### config.mk
export PLATFORM = asap7
export DESIGN_NAME = qq_sorted_node
export DESIGN_NICKNAME = d
export VERILOG_FILES = /design/src/rtl/qq_pkg.sv /design/src/rtl/qq_cell.sv /design/src/rtl/qq_sorted_node.sv
export SDC_FILE = /design/constraint.sdc
export NUM_CORES = 2
export LEC_CHECK = 0
export ABC_AREA = 1
export BUFFER_PORTS_ARGS = -buffer_cell BUFx2_ASAP7_75t_R
export CORE_ASPECT_RATIO = 0.9
export CORE_UTILIZATION = 35
export CORNER = WC
export CTS_BUF_LIST = BUFx16f_ASAP7_75t_R
export DETAILED_ROUTE_END_ITERATION = 8
export PLACE_DENSITY_LB_ADDON = 0.08
export SLEW_MARGIN = 20
export SYNTH_ARGS = -nofsm -noshare
export SYNTH_HDL_FRONTEND = slang
export SYNTH_SLANG_ARGS = --single-unit
### constraint.sdc
# times in ps, capacitances in fF
create_clock -name clk -period 1270 [get_ports clk]
set_input_delay 254 -clock clk [delete_from_list [all_inputs] [get_ports clk]]
set_output_delay 254 -clock clk [all_outputs]
set_load 1 [all_outputs]
### src/rtl/qq_pkg.sv
// qq_pkg: shared op/state enums and ordering helpers for the QuickQueue node
package qq_pkg;
  localparam int MAX_W = 64;
  typedef enum logic [1:0] {OP_IDLE, OP_ENQ, OP_DEQ, OP_REPL} qq_op_e;
  typedef enum logic [1:0] {ST_EMPTY, ST_PARTIAL, ST_FULL} qq_state_e;
  function automatic logic [MAX_W-1:0] empty_val(input logic min_first);
    return min_first ? '1 : '0;
  endfunction
  function automatic logic better(input logic [MAX_W-1:0] a, input logic [MAX_W-1:0] b, input logic min_first);
    return min_first ? (a < b) : (a > b);
  endfunction
endpackage

### src/rtl/qq_cell.sv
// qq_cell: one sorted-queue entry choosing hold, shift-left, shift-right or load each clock
module qq_cell
  import qq_pkg::*;
#(
  parameter int DATA_W    = 32,
  parameter bit MIN_FIRST = 1,
  parameter bit HEAD      = 0
) (
  input  logic              clk,
  input  logic              rst_n,
  input  logic              flush,
  input  qq_op_e            op,
  input  logic [DATA_W-1:0] word,
  input  logic [DATA_W-1:0] left,
  input  logic [DATA_W-1:0] right,
  input  logic              ins_prev,
  input  logic              ins_here,
  input  logic              ins_next,
  output logic [DATA_W-1:0] data
);
  localparam logic [DATA_W-1:0] EMPTY = DATA_W'(empty_val(MIN_FIRST));
  logic [DATA_W-1:0] nxt;
  always_comb begin
    nxt = op == OP_ENQ  ? (ins_prev ? left : ins_here ? word : data) :
          op == OP_DEQ  ? right :
          op == OP_REPL ? ((ins_here && !HEAD) ? data : ins_next ? word : right) :
          data;
  end
  always_ff @(posedge clk or negedge rst_n) begin
    if (!rst_n) data <= EMPTY;
    else if (flush) data <= EMPTY;
    else data <= nxt;
  end
endmodule

### src/rtl/qq_sorted_node.sv
// qq_sorted_node: register-based sorted priority queue node with spill/refill chaining
module qq_sorted_node
  import qq_pkg::*;
#(
  parameter int DATA_W    = 32,
  parameter int DEPTH     = 16,
  parameter bit MIN_FIRST = 1,
  parameter int CNT_W     = $clog2(DEPTH + 1)
) (
  input  logic              clk,
  input  logic              rst_n,
  input  logic              flush_i,
  input  logic              enq_valid_i,
  input  logic [DATA_W-1:0] enq_data_i,
  output logic              enq_ready_o,
  output logic              deq_valid_o,
  output logic [DATA_W-1:0] deq_data_o,
  input  logic              deq_ready_i,
  output logic              spill_valid_o,
  output logic [DATA_W-1:0] spill_data_o,
  input  logic              spill_ready_i,
  input  logic              refill_valid_i,
  input  logic [DATA_W-1:0] refill_data_i,
  output logic              refill_ready_o,
  output logic [CNT_W-1:0]  count_o,
  output logic              full_o,
  output logic              empty_o
);
  localparam logic [DATA_W-1:0] EMPTY = DATA_W'(empty_val(MIN_FIRST));
  logic [DATA_W-1:0] e [DEPTH];
  logic [DATA_W-1:0] ext [DEPTH+1];
  logic [DATA_W-1:0] word, spill_word;
  logic [DEPTH:0]    ins;
  logic [CNT_W-1:0]  count, cnt_nx;
  qq_state_e         state, state_nx;
  qq_op_e            op, cop;
  logic              enq_fire, deq_fire, spill_go;
  assign full_o         = state == ST_FULL;
  assign empty_o        = state == ST_EMPTY;
  assign count_o        = count;
  assign deq_valid_o    = !empty_o;
  assign deq_data_o     = e[0];
  assign deq_fire       = deq_valid_o & deq_ready_i;
  assign enq_ready_o    = !full_o | deq_fire | spill_ready_i;
  assign enq_fire       = enq_valid_i & enq_ready_o;
  assign refill_ready_o = deq_fire & !enq_valid_i & refill_valid_i;
  assign op   = (enq_fire && deq_fire) ? OP_REPL : enq_fire ? OP_ENQ : deq_fire ? OP_DEQ : OP_IDLE;
  assign cop  = refill_ready_o ? OP_REPL : op;
  assign word = refill_ready_o ? refill_data_i : enq_data_i;
  assign spill_go   = op == OP_ENQ && full_o;
  assign spill_word = ins[DEPTH-1] ? e[DEPTH-1] : enq_data_i;
  assign ins[DEPTH] = 1'b1;
  assign ext[DEPTH] = EMPTY;
  for (genvar i = 0; i < DEPTH; i++) begin : g_cell
    assign ext[i] = e[i];
    assign ins[i] = better(MAX_W'(word), MAX_W'(e[i]), MIN_FIRST) | (CNT_W'(i) >= count);
    qq_cell #(
      .DATA_W   (DATA_W),
      .MIN_FIRST(MIN_FIRST),
      .HEAD     (i == 0)
    ) u_cell (
      .clk     (clk),
      .rst_n   (rst_n),
      .flush   (flush_i),
      .op      (cop),
      .word    (word),
      .left    (e[(i > 0) ? i - 1 : 0]),
      .right   (ext[i+1]),
      .ins_prev((i > 0) & ins[(i > 0) ? i - 1 : 0]),
      .ins_here(ins[i]),
      .ins_next(ins[i+1]),
      .data    (e[i])
    );
  end
  always_comb begin
    cnt_nx   = (op == OP_ENQ && !full_o) ? count + 1'b1 :
               (op == OP_DEQ && !refill_ready_o) ? count - 1'b1 : count;
    state_nx = cnt_nx == '0 ? ST_EMPTY : cnt_nx == CNT_W'(DEPTH) ? ST_FULL : ST_PARTIAL;
  end
  always_ff @(posedge clk or negedge rst_n) begin
    if (!rst_n) begin
      count <= '0;
      state <= ST_EMPTY;
    end else if (flush_i) begin
      count <= '0;
      state <= ST_EMPTY;
    end else begin
      count <= cnt_nx;
      state <= state_nx;
    end
  end
  always_ff @(posedge clk or negedge rst_n) begin
    if (!rst_n) begin
      spill_valid_o <= 1'b0;
      spill_data_o  <= '0;
    end else if (flush_i) begin
      spill_valid_o <= 1'b0;
    end else begin
      spill_valid_o <= spill_go;
      if (spill_go) spill_data_o <= spill_word;
    end
  end
endmodule

==> impl_metrics.toml <==
[status]
outcome = "complete, no violations"

[setup_path]
crit_arrival_ps = 1213
critPathKind = "primary input to register"
crit_path_end_kind = "register"
start_kind = "primary input"
critical_path_peak_fanout = 24
worstPathRequired_ps = 1354

[yosys]
syn_area_sq_um = 1046
yosys-top-cells-area = "OAI21x1 24%, DFFASRHQNx1 20%, NAND2x1 13%"
yosysWarningCount = 1
ys_seq_area_share_pct = 20.00
synth_top_area_cell = "OAI21x1"
synth_top_area_share_pct = 23.66
avgSynthCellArea_sq_um = 0.1138
ys_ff_latch = 552
yosysUniqueCellTypes = 35
async_reset_ff_share_pct = 100.0
synthCells = 9192
synth_flop_cell = "DFFASRHQNx1"

[place]
finalWeightedCongestion = 0.6064
port_buffers = 145
hpwl_um = 24350

[floorplan]
placementRows = 191
die_h_um = 53.87
num_io_pins = 146
die_w_um = 59.63
initial_utilization_pct = 35.24
die_area_sq_um = 3212
coreArea_sq_um = 2969

[route]
vias_per_cell = 8.247
first_iter_violations = 1140
wl_um = 33600
wl_per_cell_um = 3.300
drtAntennaViolNets = 0
drt_drc_violations_left = 0
dr.pass1.iters = 4
vias = 83980

[finish]
multiInputGateArea_sq_um = 736.7
fill_cells = 15470
drive_gt1_share_pct = 12.69
register_area_sq_um = 209.3
fin_util_pct = 36.93
antennaDiodeCount = 0
area_growth_pct = 4.776
nNetsFinal = 9647

[min_path]
hold_class = "register to register"

[clock_tree]
htree_levels = 2
cts_buffer_depth = 3
hold_buffers = 0
post-cts-setup-buffers = 0
clk_latency_ps = 127
cts.clk_slew.worst_paths_ps = 20
cts_buffers = 44
cts_root_buf = "BUFx16f"
cts.sinks = 552
cts_resized = 0
cts_tree = "built"

[pwr]
p_leak_nw = 10570
irDropWorstVdd_mv = 1.546
power_density_nw_per_um2 = 3436
finalPower_mw = 3.766

[sta]
finalMaxSlewViolations = 0
fmax_mhz = 885.5
finalSetupTns_ps = 0
fin_crit_ps = 1129
setup_viol = 0
rsz0062_at_grt = "false"
hold_viol_final = 0
period_share_pct = 88.92
slew_headroom_pct = 19.66
tightestPinTransition_ps = 257.1
fin_skew_ps = 15.00

[grt]
first_global_vias = 71300
grt_usage_pct = 12.23
grt_max_degree = 73
grt_overflow = 0
grt_pass1_wl_um = 48100

[flow_run]
cap_violations = 0
## cells by family after synthesis
| kind of cell | count (synthesis) | share of synthesized area, % |
|---|---|---|
| xor gates and xnor gates | 309 | 4.737 |
| adders and majority gates | 112 | 1.405 |
| and+or+nand+nor | 2828 | 24.21 |
| DFF | 552 | 20.00 |
| buffers and inverters | 1633 | 9.591 |
| AOI/OAI and AO/OA | 3757 | 40.05 |
| other | 1 | 0.004181 |
## critical path, cell delays in order
cell and delay (ps):
BUFx2 36, INVx1 22, AOI211x1 42, BUFx2 99, NAND3x1 57, NAND2x1 94
BUFx3 83, XOR2x2 55, NAND2x1 20, INVx1 22, AND2x2 36, NAND2x1 25
INVx1 21, NAND2x1 31, AOI21x1 21, OAI21x1 34, BUFx3 95, NAND2x1 53
OAI21x1 33, AOI21x1 30, OAI21x1 26
## sequential cells by signal, indices dropped and copies added, names as in the netlist
name                count
count_o                 5
g_cell.u_cell.data    512
spill_data_o           32
spill_valid_o           1
state                   2
## stage by stage
step | setup slack [ps] | hold WS, ps | cell area, sq um | std cells
after global routing | 132.9 | 84.38 | 1096 | 10180
after CTS | 179.8 | 82.54 | 1091 | 10160
after global placement | 31.22 | 82.38 | 1074 | 10080
after detailed placement | 36.26 | 82.57 | 1074 | 10090
after floorplan | 266.8 | 79.04 | 1070 | 9743
final | 140.8 | 82.70 | 1096 | 10180
## routing by layer
layer	global-route usage (%)	routed length [um]	vias to the layer above
M7	0	0	-
M1	-	-	30220
M5	0.9921	352	10
M4	1.953	2548	253
M3	23.05	15290	4254
M2	33.54	15380	49240
M6	0.1089	34	0
## synth_stat cells, types with 45 or more instances
cell type	instances
OA21x2	62
BUFx2	433
OAI21x1	2122
MAJx2	112
AOI21x1	828
DFFASRHQNx1	552
NAND2x1	1521
INVx1	892
AND3x1	45
XOR2x2	309
BUFx4f	50
AND2x2	97
BUFx3	209
AO21x1	686
NOR2x1	1074
## final cells by class
class / instances / area share (%)
tie: 552 / 2.203
clock inverter: 33 / 0.1689
tap: 575 / 1.530
sequential: 552 / 19.09
timing repair buffer: 520 / 4.863
clock buffer: 45 / 1.317
inverter: 900 / 3.628
multi-input combinational: 7006 / 67.20
## power breakdown
part / leakage (nW) / switching [mW] / internal (mW)
Clock: 340 / 0.180 / 0.194
Combinational: 8720 / 1.65 / 0.927
Sequential: 1510 / 0.143 / 0.658
## placed cells by master (no fill, tap or decap), types with 2 or more instances in the layout
master and count:
OAI21x1 2122, NAND2x1 1521, NOR2x1 1073, INVx1 893
AOI21x1 828, AO21x1 685, DFFASRHQNx1 552, TIEHIx1 552
XOR2x2 309, BUFx2 278, MAJx2 112, BUFx6f 101
AND2x2 97, BUFx5 68, OA21x2 62, BUFx16f 57
BUFx3 53, AND3x1 45, OAI22x1 37, NAND3x1 32
INVx2 31, NOR3x1 26, NAND2x2 24, AOI22x1 15
INVx4 5, OR2x2 5, BUFx12f 5, INVx3 3
NOR2x2 2, OR3x1 2, AOI211x1 2, AO22x1 2
BUFx10 2
## worst paths after layout
check                           startpoint                          to  slack (ps)  cells after the start
setup / recovery               deq_ready_i    g_cell[4].u_cell.data[9]         141                     21
hold / removal             spill_data_o[5]             spill_data_o[5]          83                      1
setup reg to reg                  state[1]   g_cell[6].u_cell.data[26]         187                     21
hold reg to reg            spill_data_o[5]             spill_data_o[5]          83                      1
max in group asynchronous            rst_n  g_cell[11].u_cell.data[30]         741                      3
min in group asynchronous            rst_n             spill_data_o[1]         137                      1
Note: power is estimated with default switching activity, not from simulation.
